`config.mk`:
```
export PLATFORM = asap7
export DESIGN_NAME = lfsr_stream_decrypt
export DESIGN_NICKNAME = d
export VERILOG_FILES = /design/src/rtl/lfsr_stream_decrypt.sv
export SDC_FILE = /design/constraint.sdc
export NUM_CORES = 1
export LEC_CHECK = 0
export ABC_CLOCK_PERIOD_IN_PS = 610
export BUFFER_PORTS_ARGS = -buffer_cell BUFx3_ASAP7_75t_R
export CAP_MARGIN = 20
export CORE_ASPECT_RATIO = 1.75
export CORE_MARGIN = 1
export CORE_UTILIZATION = 40
export CORNER = TC
export CTS_CLUSTER_DIAMETER = 10
export CTS_CLUSTER_SIZE = 28
export DETAILED_ROUTE_END_ITERATION = 8
export PLACE_DENSITY_LB_ADDON = 0.3
export SYNTH_ARGS = -nofsm -noshare
export SYNTH_HDL_FRONTEND = slang
export SYNTH_SLANG_ARGS = --single-unit
```
`constraint.sdc`:
```
# times in ps, capacitances in fF
create_clock -name clk -period 610 [get_ports clk]
set_input_delay 183 -clock clk [delete_from_list [all_inputs] [get_ports clk]]
set_output_delay 183 -clock clk [all_outputs]
set_load 1 [all_outputs]
```
`src/rtl/lfsr_stream_decrypt.sv`:
```
// LFSR stream decrypter: XORs ciphertext with an 8-bit Fibonacci LFSR keystream kept in
// lockstep with the matching encrypter, with per-frame rekey and a saturating byte count.
`timescale 1ns/1ps
module lfsr_stream_decrypt #(
  parameter logic [7:0]  SEED_DEFAULT = 8'h41,
  parameter int unsigned FRAME_LEN    = 16,
  parameter int unsigned CNT_W        = 16
) (
  input  logic             clk,
  input  logic             rst_n,
  input  logic             i_start,
  input  logic             i_stop,
  input  logic [7:0]       i_seed,
  input  logic [7:0]       i_in_data,
  input  logic             i_in_valid,
  output logic             o_in_ready,
  output logic [7:0]       o_out_data,
  output logic             o_out_valid,
  input  logic             i_out_ready,
  output logic             o_busy,
  output logic             o_frame_done,
  output logic [CNT_W-1:0] o_byte_count
);

  localparam int unsigned FC_W = (FRAME_LEN > 1) ? $clog2(FRAME_LEN) : 1;
  localparam logic [FC_W-1:0] FRAME_LAST = (FRAME_LEN == 0) ? '0 : FC_W'(FRAME_LEN - 1);

  typedef enum logic {
    ST_IDLE = 1'b0,
    ST_RUN  = 1'b1
  } state_t;

  state_t           r_state;
  state_t           w_state_next;
  logic [7:0]       r_lfsr;
  logic [7:0]       r_seed_reg;
  logic [7:0]       r_out_data;
  logic             r_out_valid;
  logic             r_frame_done;
  logic [CNT_W-1:0] r_byte_count;
  logic [FC_W-1:0]  r_frame_cnt;

  logic             w_in_ready;
  logic             w_accept;
  logic             w_frame_end;
  logic [7:0]       w_lfsr_next;
  logic [7:0]       w_seed_sel;

  always_ff @(posedge clk or negedge rst_n) begin
    if (!rst_n) begin
      r_state <= ST_IDLE;
    end else begin
      r_state <= w_state_next;
    end
  end

  // stop has priority over start; start while running is a restart
  always_comb begin
    w_state_next = r_state;
    w_in_ready   = 1'b0;
    if (i_stop) begin
      w_state_next = ST_IDLE;
    end else if (i_start) begin
      w_state_next = ST_RUN;
    end
    if ((r_state == ST_RUN) && !i_start && !i_stop && (!r_out_valid || i_out_ready)) begin
      w_in_ready = 1'b1;
    end
  end

  assign w_accept    = i_in_valid && w_in_ready;
  assign w_lfsr_next = {r_lfsr[6:0], r_lfsr[0] ^ r_lfsr[5] ^ r_lfsr[6] ^ r_lfsr[7]};
  assign w_seed_sel  = (i_seed == 8'h00) ? SEED_DEFAULT : i_seed;
  assign w_frame_end = (FRAME_LEN != 0) && (r_frame_cnt == FRAME_LAST);

  // The last byte of a frame still uses the running key; the reload replaces the step
  always_ff @(posedge clk or negedge rst_n) begin
    if (!rst_n) begin
      r_seed_reg   <= SEED_DEFAULT;
      r_lfsr       <= SEED_DEFAULT;
      r_frame_cnt  <= '0;
      r_frame_done <= 1'b0;
    end else begin
      r_frame_done <= 1'b0;
      if (i_start) begin
        r_seed_reg  <= w_seed_sel;
        r_lfsr      <= w_seed_sel;
        r_frame_cnt <= '0;
      end else if (w_accept) begin
        if (w_frame_end) begin
          r_lfsr       <= r_seed_reg;
          r_frame_cnt  <= '0;
          r_frame_done <= 1'b1;
        end else begin
          r_lfsr      <= w_lfsr_next;
          r_frame_cnt <= r_frame_cnt + 1'b1;
        end
      end
    end
  end

  always_ff @(posedge clk or negedge rst_n) begin
    if (!rst_n) begin
      r_byte_count <= '0;
    end else if (i_start) begin
      r_byte_count <= '0;
    end else if (w_accept && !(&r_byte_count)) begin
      r_byte_count <= r_byte_count + 1'b1;
    end
  end

  // A restart does not flush the output register, so a pending byte still drains
  always_ff @(posedge clk or negedge rst_n) begin
    if (!rst_n) begin
      r_out_data  <= 8'h00;
      r_out_valid <= 1'b0;
    end else if (w_accept) begin
      r_out_data  <= i_in_data ^ r_lfsr;
      r_out_valid <= 1'b1;
    end else if (i_out_ready) begin
      r_out_valid <= 1'b0;
    end
  end

  assign o_in_ready   = w_in_ready;
  assign o_out_data   = r_out_data;
  assign o_out_valid  = r_out_valid;
  assign o_busy       = (r_state == ST_RUN);
  assign o_frame_done = r_frame_done;
  assign o_byte_count = r_byte_count;

endmodule
```
==> flow_summary.toml, run 1 <==
[drt]
avgViaCountPerCell = 5.933
drt_wl_total_um = 728
firstDrtPassIters = 4
route.antenna.remaining_nets = 0
drt-initial-drc-count = 64
drc = 0
wire_per_inst_um = 1.625
num_vias = 2658

[yosys]
synth.distinct_cells = 28
netlist_instances = 262
async_flop_share = 1.000
syn_area_um2 = 37.27
yosys-top-cells-count = "49 x INVx1, 47 x DFFASRHQNx1, 27 x AO21x1"
seq_area_frac_synth = 0.4781
yosys.area.top_type = "DFFASRHQNx1"
synth-main-ff-cell = "DFFASRHQNx1"
ys_ff_latch = 47
post-synth-top-count-cell = "INVx1"
syn_avg_cell_area_um2 = 0.1422
synthTopCellsByArea = "DFFASRHQNx1 48%, AO21x1 6.3%, INVx1 5.8%"
ys_warn_count = 1
netlist.area_leader.share = 0.4781

[setup_path]
crit_start = "i_start"
critPathRequiredTime_ps = 427
r2r_start = "o_out_valid$_DFFE_PN0P_"
crit_path_end_kind = "primary output"
worstSetupStartpointType = "input port"
critPathKind = "input port to primary output"
arrival_ps = 286
cp_max_fo = 21

[sta]
fin_skew_ps = 4.286
fin_crit_sh = 0.7691
setup_viol = 0
worst_pin_slew_ps = 159.2
max_freq_ghz = 2.131
hold_ws_ps = 62.27
fin_crit_ps = 469.2
setup_ws_ps = 140.8
finalSetupTns_ps = 0
rsz0062_at_grt = "false"
slew_headroom = 0.5025
drv_slew = 0
hold_viol = 0

[clock_tree]
htree_levels = 2
clock_sinks = 47
clk_latency_ps = 58
cts_tree = "done"
clockBufferDepth = 2
cts_buffers = 5
ctsResizeCount = 0
cts.reportedPaths.clkPinSlew_ps = 27
cts_setup_buffers = 0
cts_root_buf = "BUFx4"
postCtsHoldBufs = 0

[power_and_ir_drop]
power_density_mw_per_mm2 = 3758
peakVddDrop_mv = 1.414
p_leak_nw = 32.76

[placement]
place_congestion = 0.5268
hpwl_um = 539.3
place.port_buffers = 49
post-place-ws_ps = 139.8

[global_route]
grt-ovfl-total = 0
grtUsageTotal = 0.06727
grt_pass1_wl_um = 1175
grt_max_degree = 48
grt_pass1_vias = 2562

[layout]
layout-drive-gt1-share = 0.3315
nets = 377
largest_reg_flops = 16
area_delta_synth_final_pct = 24.77
fin_util = 0.5174
diodes = 0

[run_status]
status = "finished clean"

[floorplanning]
floorplan.die_area_um2 = 137.3
coreArea_um2 = 89.87
io-pin-count = 50
die_x_um = 9.296
dieHeight_um = 14.77
rows = 46
start_util = 0.4147

[hold_path]
hold_path_class = "register to register"
hold_start = "o_byte_count[15]$_DFFE_PN0P_"

[flow_run]
maxCapViolCount = 0
[critical path, cell delays in order]
cell   delay (ps)
BUFx3          32
OR4x1          44
INVx1          10
BUFx3          17
[metal layers]
metal | vias up | wire length (µm) | track usage
M7 | - | 0 | 0
M6 | 0 | 0 | 0
M5 | 0 | 26 | 0.02366
M4 | 29 | 57 | 0.02457
M3 | 134 | 383 | 0.1457
M2 | 1489 | 262 | 0.1328
M1 | 1006 | - | -
[final cells by class]
class                           count  area (µm²)
Clock inverter                      1     0.07290
Fill cell                         481       43.38
Sequential cell                    47       17.82
Inverter                           49       2.143
Timing Repair Buffer               50       4.374
Tie cell                           47       2.056
Tap cell                           92       2.683
Clock buffer                        7      0.8894
Multi-Input combinational cell    155       16.46
[path summary, 6_finish.rpt]
| check | to | slack (ps) | depth (start not counted) |
|---|---|---|---|
| setup / recovery | o_in_ready | 141 | 4 |
| hold / removal | o_byte_count[15]$_DFFE_PN0P_ | 62 | 1 |
| setup reg to reg | o_byte_count[13]$_DFFE_PN0P_ | 296 | 5 |
| hold reg to reg | o_byte_count[15]$_DFFE_PN0P_ | 62 | 1 |
| max in group asynchronous | r_lfsr[0]$_DFFE_PN1P_ | 392 | 1 |
| min in group asynchronous | o_byte_count[15]$_DFFE_PN0P_ | 141 | 1 |
[cells in the final DEF (no fill, tap or decap), drive strengths merged, types with 4 or more instances in the layout]
master and instances:
OAI21 4, AO221 8, AND3 5, OR3 8, OR2 5, OR4 11
AND2 23, OA21 8, NOR2 18, BUF 57, XNOR2 13, AO21 27
INV 50, DFFASRHQN 47, OA211 6, TIEHI 47
[metrics by stage]
step | cell area, µm² | instances | power (mW)
after floorplan | 39.28 | 308 | 0.1043
after global placement | 45.53 | 440 | 0.1190
after detailed placement | 45.53 | 440 | 0.1193
after CTS | 46.50 | 448 | 0.1761
after global routing | 46.50 | 448 | 0.1807
final | 46.50 | 448 | 0.1747
[report_power, final]
part           internal, mW  switching (mW)
sequential           0.0718         0.00441
clock                0.0279          0.0296
combinational        0.0224          0.0186
total                 0.122          0.0526
[kinds of logic after synthesis]
group	after synthesis	share of synthesized area
flops	47	0.4781
simple gates	81	0.2042
other cells	1	0.001174
buf+inv	59	0.07903
xor+xnor	15	0.06455
compound gates	59	0.1729
(Power assumes the default switching activity.)
==> inputs of run 2 (changes only) <==
--- a/config.mk
+++ b/config.mk
@@ -5,7 +5,7 @@
 export SDC_FILE = /design/constraint.sdc
 export NUM_CORES = 1
 export LEC_CHECK = 0
-export ABC_CLOCK_PERIOD_IN_PS = 610
+export ABC_CLOCK_PERIOD_IN_PS = 400
 export BUFFER_PORTS_ARGS = -buffer_cell BUFx3_ASAP7_75t_R
 export CAP_MARGIN = 20
 export CORE_ASPECT_RATIO = 1.75
==> constraint.sdc (replaced) <==
# times in ps, capacitances in fF
create_clock -name clk -period 400 [get_ports clk]
set_input_delay 120 -clock clk [delete_from_list [all_inputs] [get_ports clk]]
set_output_delay 120 -clock clk [all_outputs]
set_load 1 [all_outputs]
==> flow_summary.toml, run 2 (synthesis results as in run 1) <==
[setup_path]
worstSetupStartpointType = "register"
reg2reg_to = "o_byte_count[6]$_DFFE_PN0P_"
r2r_start = "o_byte_count[8]$_DFFE_PN0P_"
r2r_setup_slack_ps = 92
rr_worst_depth = 5
critPathBufInv = 2
cp_slowest_cell = "DFFASRHQNx1"
crit_path_end_kind = "primary output"
cp_max_fo = 3
arrival_ps = 214
slowest_delay_ps = 69
critPathRequiredTime_ps = 280
critPathKind = "register to primary output"
cp_top_family = "flip-flops"
crit_chain = "NOR2x1, OR4x1, INVx1, BUFx3"

[drt]
route.antenna.remaining_nets = 0
avgViaCountPerCell = 5.903
drt_wl_total_um = 763
drc = 0
wire_per_inst_um = 1.688
drt-initial-drc-count = 47
num_vias = 2668
firstDrtPassIters = 3

[floorplanning]
coreArea_um2 = 89.87
floorplan.die_area_um2 = 137.3
start_util = 0.4147
dieHeight_um = 14.77
io-pin-count = 50
die_x_um = 9.296
rows = 46

[layout]
area_delta_synth_final_pct = 25.47
multi_input_area_um2 = 16.46
final_area_um2 = 46.76
nets = 381
n_fill_cell = 499
layout_common_cells = "54 x BUFx3, 49 x INVx1, 47 x DFFASRHQNx1, 47 x TIEHIx1, 27 x AO21x1"
final_common_cell = "BUFx3"
regArea_um2 = 17.82
largest_reg_flops = 16
layout-drive-gt1-share = 0.3389
diodes = 0

[clock_tree]
clock_sinks = 47
cts_setup_buffers = 0
htree_levels = 2
cts_tree = "done"
cts.reportedPaths.clkPinSlew_ps = 27
cts_buffers = 5
ctsResizeCount = 0
postCtsHoldBufs = 0
clk_latency_ps = 58
cts_root_buf = "BUFx4"
clockBufferDepth = 2

[global_route]
grt_pass1_vias = 2642
grtUsageTotal = 0.07056
grt-ovfl-total = 0
grt_max_degree = 28
grt_pass1_wl_um = 1234

[sta]
fin_crit_ps = 333.7
setup_viol = 0
hold_ws_ps = 62.72
setup_ws_ps = 66.31
fin_crit_sh = 0.8342
rsz0062_at_grt = "false"
slew_headroom = 0.5243
hold_viol = 0
worst_pin_slew_ps = 152.2
drv_slew = 0
fin_skew_ps = 3.938
max_freq_ghz = 2.997
finalSetupTns_ps = 0

[placement]
place_congestion = 0.5303
post-place-ws_ps = 38.65
placed_area_um2 = 45.88
hpwl_um = 592.5
place.port_buffers = 49

[power_and_ir_drop]
p_leak_nw = 33.20
peakVddDrop_mv = 1.558
power_density_mw_per_mm2 = 5599

[hold_path]
hold_path_class = "register to register"
hold_start = "o_byte_count[15]$_DFFE_PN0P_"
min_to = "o_byte_count[15]$_DFFE_PN0P_"
min_path_cells = 1

[flow_run]
maxCapViolCount = 0

[run_status]
status = "finished clean"
-- run 2: final cells by class --
| cell class | count | area share |
|---|---|---|
| tie cells | 47 | 0.04397 |
| multi-input cells | 155 | 0.3520 |
| well taps | 92 | 0.05737 |
| repair buffers | 54 | 0.1010 |
| inverters | 49 | 0.04584 |
| clock inverters | 1 | 0.001871 |
| flip-flops and latches | 47 | 0.3810 |
| clock buffers | 7 | 0.01684 |
-- run 2: worst register-to-register path: stages (launching register included) --
cell	delay, ps
DFFASRHQNx1	90
OR3x1	40
OR4x1	53
OAI21x1	47
OR4x1	34
AND3x2	30
-- run 2: worst max path at each step --
stage / from / end / cells past startpoint
finish: o_out_valid$_DFFE_PN0P_ / o_in_ready / 4
global route: o_out_valid$_DFFE_PN0P_ / o_in_ready / 4
CTS: o_out_valid$_DFFE_PN0P_ / o_in_ready / 4
detailed placement: i_start / o_byte_count[6]$_DFFE_PN0P_ / 6
global placement: i_start / o_byte_count[6]$_DFFE_PN0P_ / 6
floorplan: i_start / o_in_ready / 4
-- run 2: where the power goes --
group | total, mW | internal [mW] | switching [mW]
clock network | 0.0822 | 0.0368 | 0.0454
logic | 0.0635 | 0.0347 | 0.0287
registers | 0.116 | 0.109 | 0.00667
total | 0.262 | 0.181 | 0.0808
-- run 2: per-stage QoR --
stage	util	std cells	power, mW
2_1_floorplan	-	308	0.1590
3_3_place_gp	0.5105	444	0.1826
3_5_place_dp	0.5105	444	0.1829
4_1_cts	0.5203	452	0.2642
5_1_grt	0.5203	452	0.2718
6_report	0.5203	452	0.2618
-- run 2: routing by layer --
| metal | GRT usage | vias up | wire length (µm) | share of wire |
|---|---|---|---|---|
| M1 | - | 1014 | - | - |
| M2 | 0.1381 | 1491 | 257 | 0.34 |
| M3 | 0.1548 | 136 | 409 | 0.54 |
| M4 | 0.02220 | 27 | 63 | 0.083 |
| M5 | 0.02735 | 0 | 33 | 0.043 |
| M6 | 0 | 0 | 0 | 0 |
| M7 | 0 | - | 0 | 0 |
==> inputs of run 3 (changes only) <==
--- a/config.mk
+++ b/config.mk
@@ -5,7 +5,7 @@
 export SDC_FILE = /design/constraint.sdc
 export NUM_CORES = 1
 export LEC_CHECK = 0
-export ABC_CLOCK_PERIOD_IN_PS = 400
+export ABC_CLOCK_PERIOD_IN_PS = 319
 export BUFFER_PORTS_ARGS = -buffer_cell BUFx3_ASAP7_75t_R
 export CAP_MARGIN = 20
 export CORE_ASPECT_RATIO = 1.75
==> constraint.sdc (replaced) <==
# times in ps, capacitances in fF
create_clock -name clk -period 319 [get_ports clk]
set_input_delay 95.7 -clock clk [delete_from_list [all_inputs] [get_ports clk]]
set_output_delay 95.7 -clock clk [all_outputs]
set_load 1 [all_outputs]
==> flow_summary.toml, run 3 (synthesis results as in run 1) <==
[drt]
wl_m2_um = 248
num_vias = 2673
firstDrtPassIters = 3
drt_wl_total_um = 739
avgViaCountPerCell = 5.761
drt-initial-drc-count = 56
m4_length_um = 63
wl_m3_um = 393
route.antenna.remaining_nets = 0
drc = 0
wire_per_inst_um = 1.593

[clock_tree]
clockBufferDepth = 2
cts_setup_buffers = 0
ctsResizeCount = 0
htree_levels = 2
cts.reportedPaths.clkPinSlew_ps = 24
cts_buffers = 5
cts_root_buf = "BUFx4"
clk_latency_ps = 57
postCtsHoldBufs = 0
clock_sinks = 47
cts_tree = "done"

[sta]
finalSetupTns_ps = 0
max_freq_ghz = 3.257
worst_pin_slew_ps = 128.7
fin_crit_ps = 307.1
rsz0062_at_grt = "false"
setup_viol = 0
fin_crit_sh = 0.9626
fin_skew_ps = 3.271
setup_ws_ps = 11.93
hold_ws_ps = 45.97
slew_headroom = 0.5978
hold_viol = 0
drv_slew = 0

[placement]
dp_cells = 457
place.port_buffers = 49
post-place-ws_ps = 3.276
place_congestion = 0.5335
hpwl_um = 568.9

[floorplanning]
coreArea_um2 = 89.87
floorplan.die_area_um2 = 137.3
dieHeight_um = 14.77
io-pin-count = 50
rows = 46
start_util = 0.4147
die_x_um = 9.296

[flow_run]
maxCapViolCount = 0

[setup_path]
cp_slowest_cell = "DFFASRHQNx1"
critPathRequiredTime_ps = 223
crit_chain = "NOR2x1, OR4x1, INVx1, BUFx3"
crit_path_end_kind = "primary output"
arrival_ps = 211
slowest_delay_ps = 68
critPathKind = "register to primary output"
worstSetupStartpointType = "register"
cp_max_fo = 3

[layout]
final_cells = 464
layout-drive-gt1-share = 0.3602
area_delta_synth_final_pct = 27.94
diodes = 0
nets = 394
final_common_cell = "BUFx3"
largest_reg_flops = 16
layout_common_cells = "67 x BUFx3, 49 x INVx1, 47 x DFFASRHQNx1, 47 x TIEHIx1, 27 x AO21x1"

[hold_path]
hold_path_class = "input port to register"

[power_and_ir_drop]
total_power_mw = 0.3128
p_leak_nw = 35.09
power_density_mw_per_mm2 = 6561
peakVddDrop_mv = 2.184

[global_route]
grtUsageTotal = 0.06911
grt_pass1_vias = 2612
grt_pass1_wl_um = 1202
grt-ovfl-total = 0
grt_max_degree = 39

[run_status]
status = "finished clean"
run 3: cell types whose count changed in the layout (fill, tap and decap cells not counted):
cell	change
BUFx10	-1
BUFx3	+13
INVx3	+1
INVx4	-1
run 3: stage by stage:
step / util / instance area (µm²)
6_report: 0.5305 / 47.68
5_1_grt: 0.5305 / 47.68
4_1_cts: 0.5305 / 47.68
3_5_place_dp: 0.5232 / 47.02
3_3_place_gp: 0.5232 / 47.02
2_1_floorplan: - / 39.28
run 3: final cells by class:
type	count	area [µm²]
timing repair buffer	67	5.861
multi-input combinational	155	16.46
clock buffer	6	0.5832
tap	92	2.683
clock inverter	1	0.07290
fill	500	42.19
inverter	49	2.143
tie	47	2.056
sequential	47	17.82
run 3: where the power goes:
group	total (mW)	leakage, nW	internal [mW]	switching [mW]
sequential	0.145	7.39	0.137	0.00815
combinational	0.0813	27.0	0.0450	0.0362
clock	0.0861	0.742	0.0330	0.0531
run 3: worst paths after layout:
path	from	endpoint	slack (ps)	cells past startpoint
max in group asynchronous	rst_n	r_seed_reg[4]$_DFFE_PN0P_	195	2
hold reg to reg	o_byte_count[15]$_DFFE_PN0P_	o_byte_count[15]$_DFFE_PN0P_	62	1
hold / removal	i_stop	o_busy$_DFFE_PN0P_	46	2
min in group asynchronous	rst_n	o_byte_count[12]$_DFFE_PN0P_	49	1
setup reg to reg	o_byte_count[12]$_DFFE_PN0P_	o_byte_count[3]$_DFFE_PN0P_	36	5
setup / recovery	o_out_valid$_DFFE_PN0P_	o_in_ready	12	4
run 3: critical path, delay by kind of cell, from the launching register on:
family | cells | cell delay, ps
AND/OR/NAND/NOR | 2 | 59
flip-flops | 1 | 68
buffers and inverters | 2 | 27
run 3: routing by layer:
layer,part of all wire,track usage,vias to the layer above
M7,0,0,-
M6,0,0,0
M5,0.043,0.02797,0
M4,0.085,0.02220,27
M3,0.53,0.1525,148
M2,0.34,0.1327,1459
M1,-,-,1039
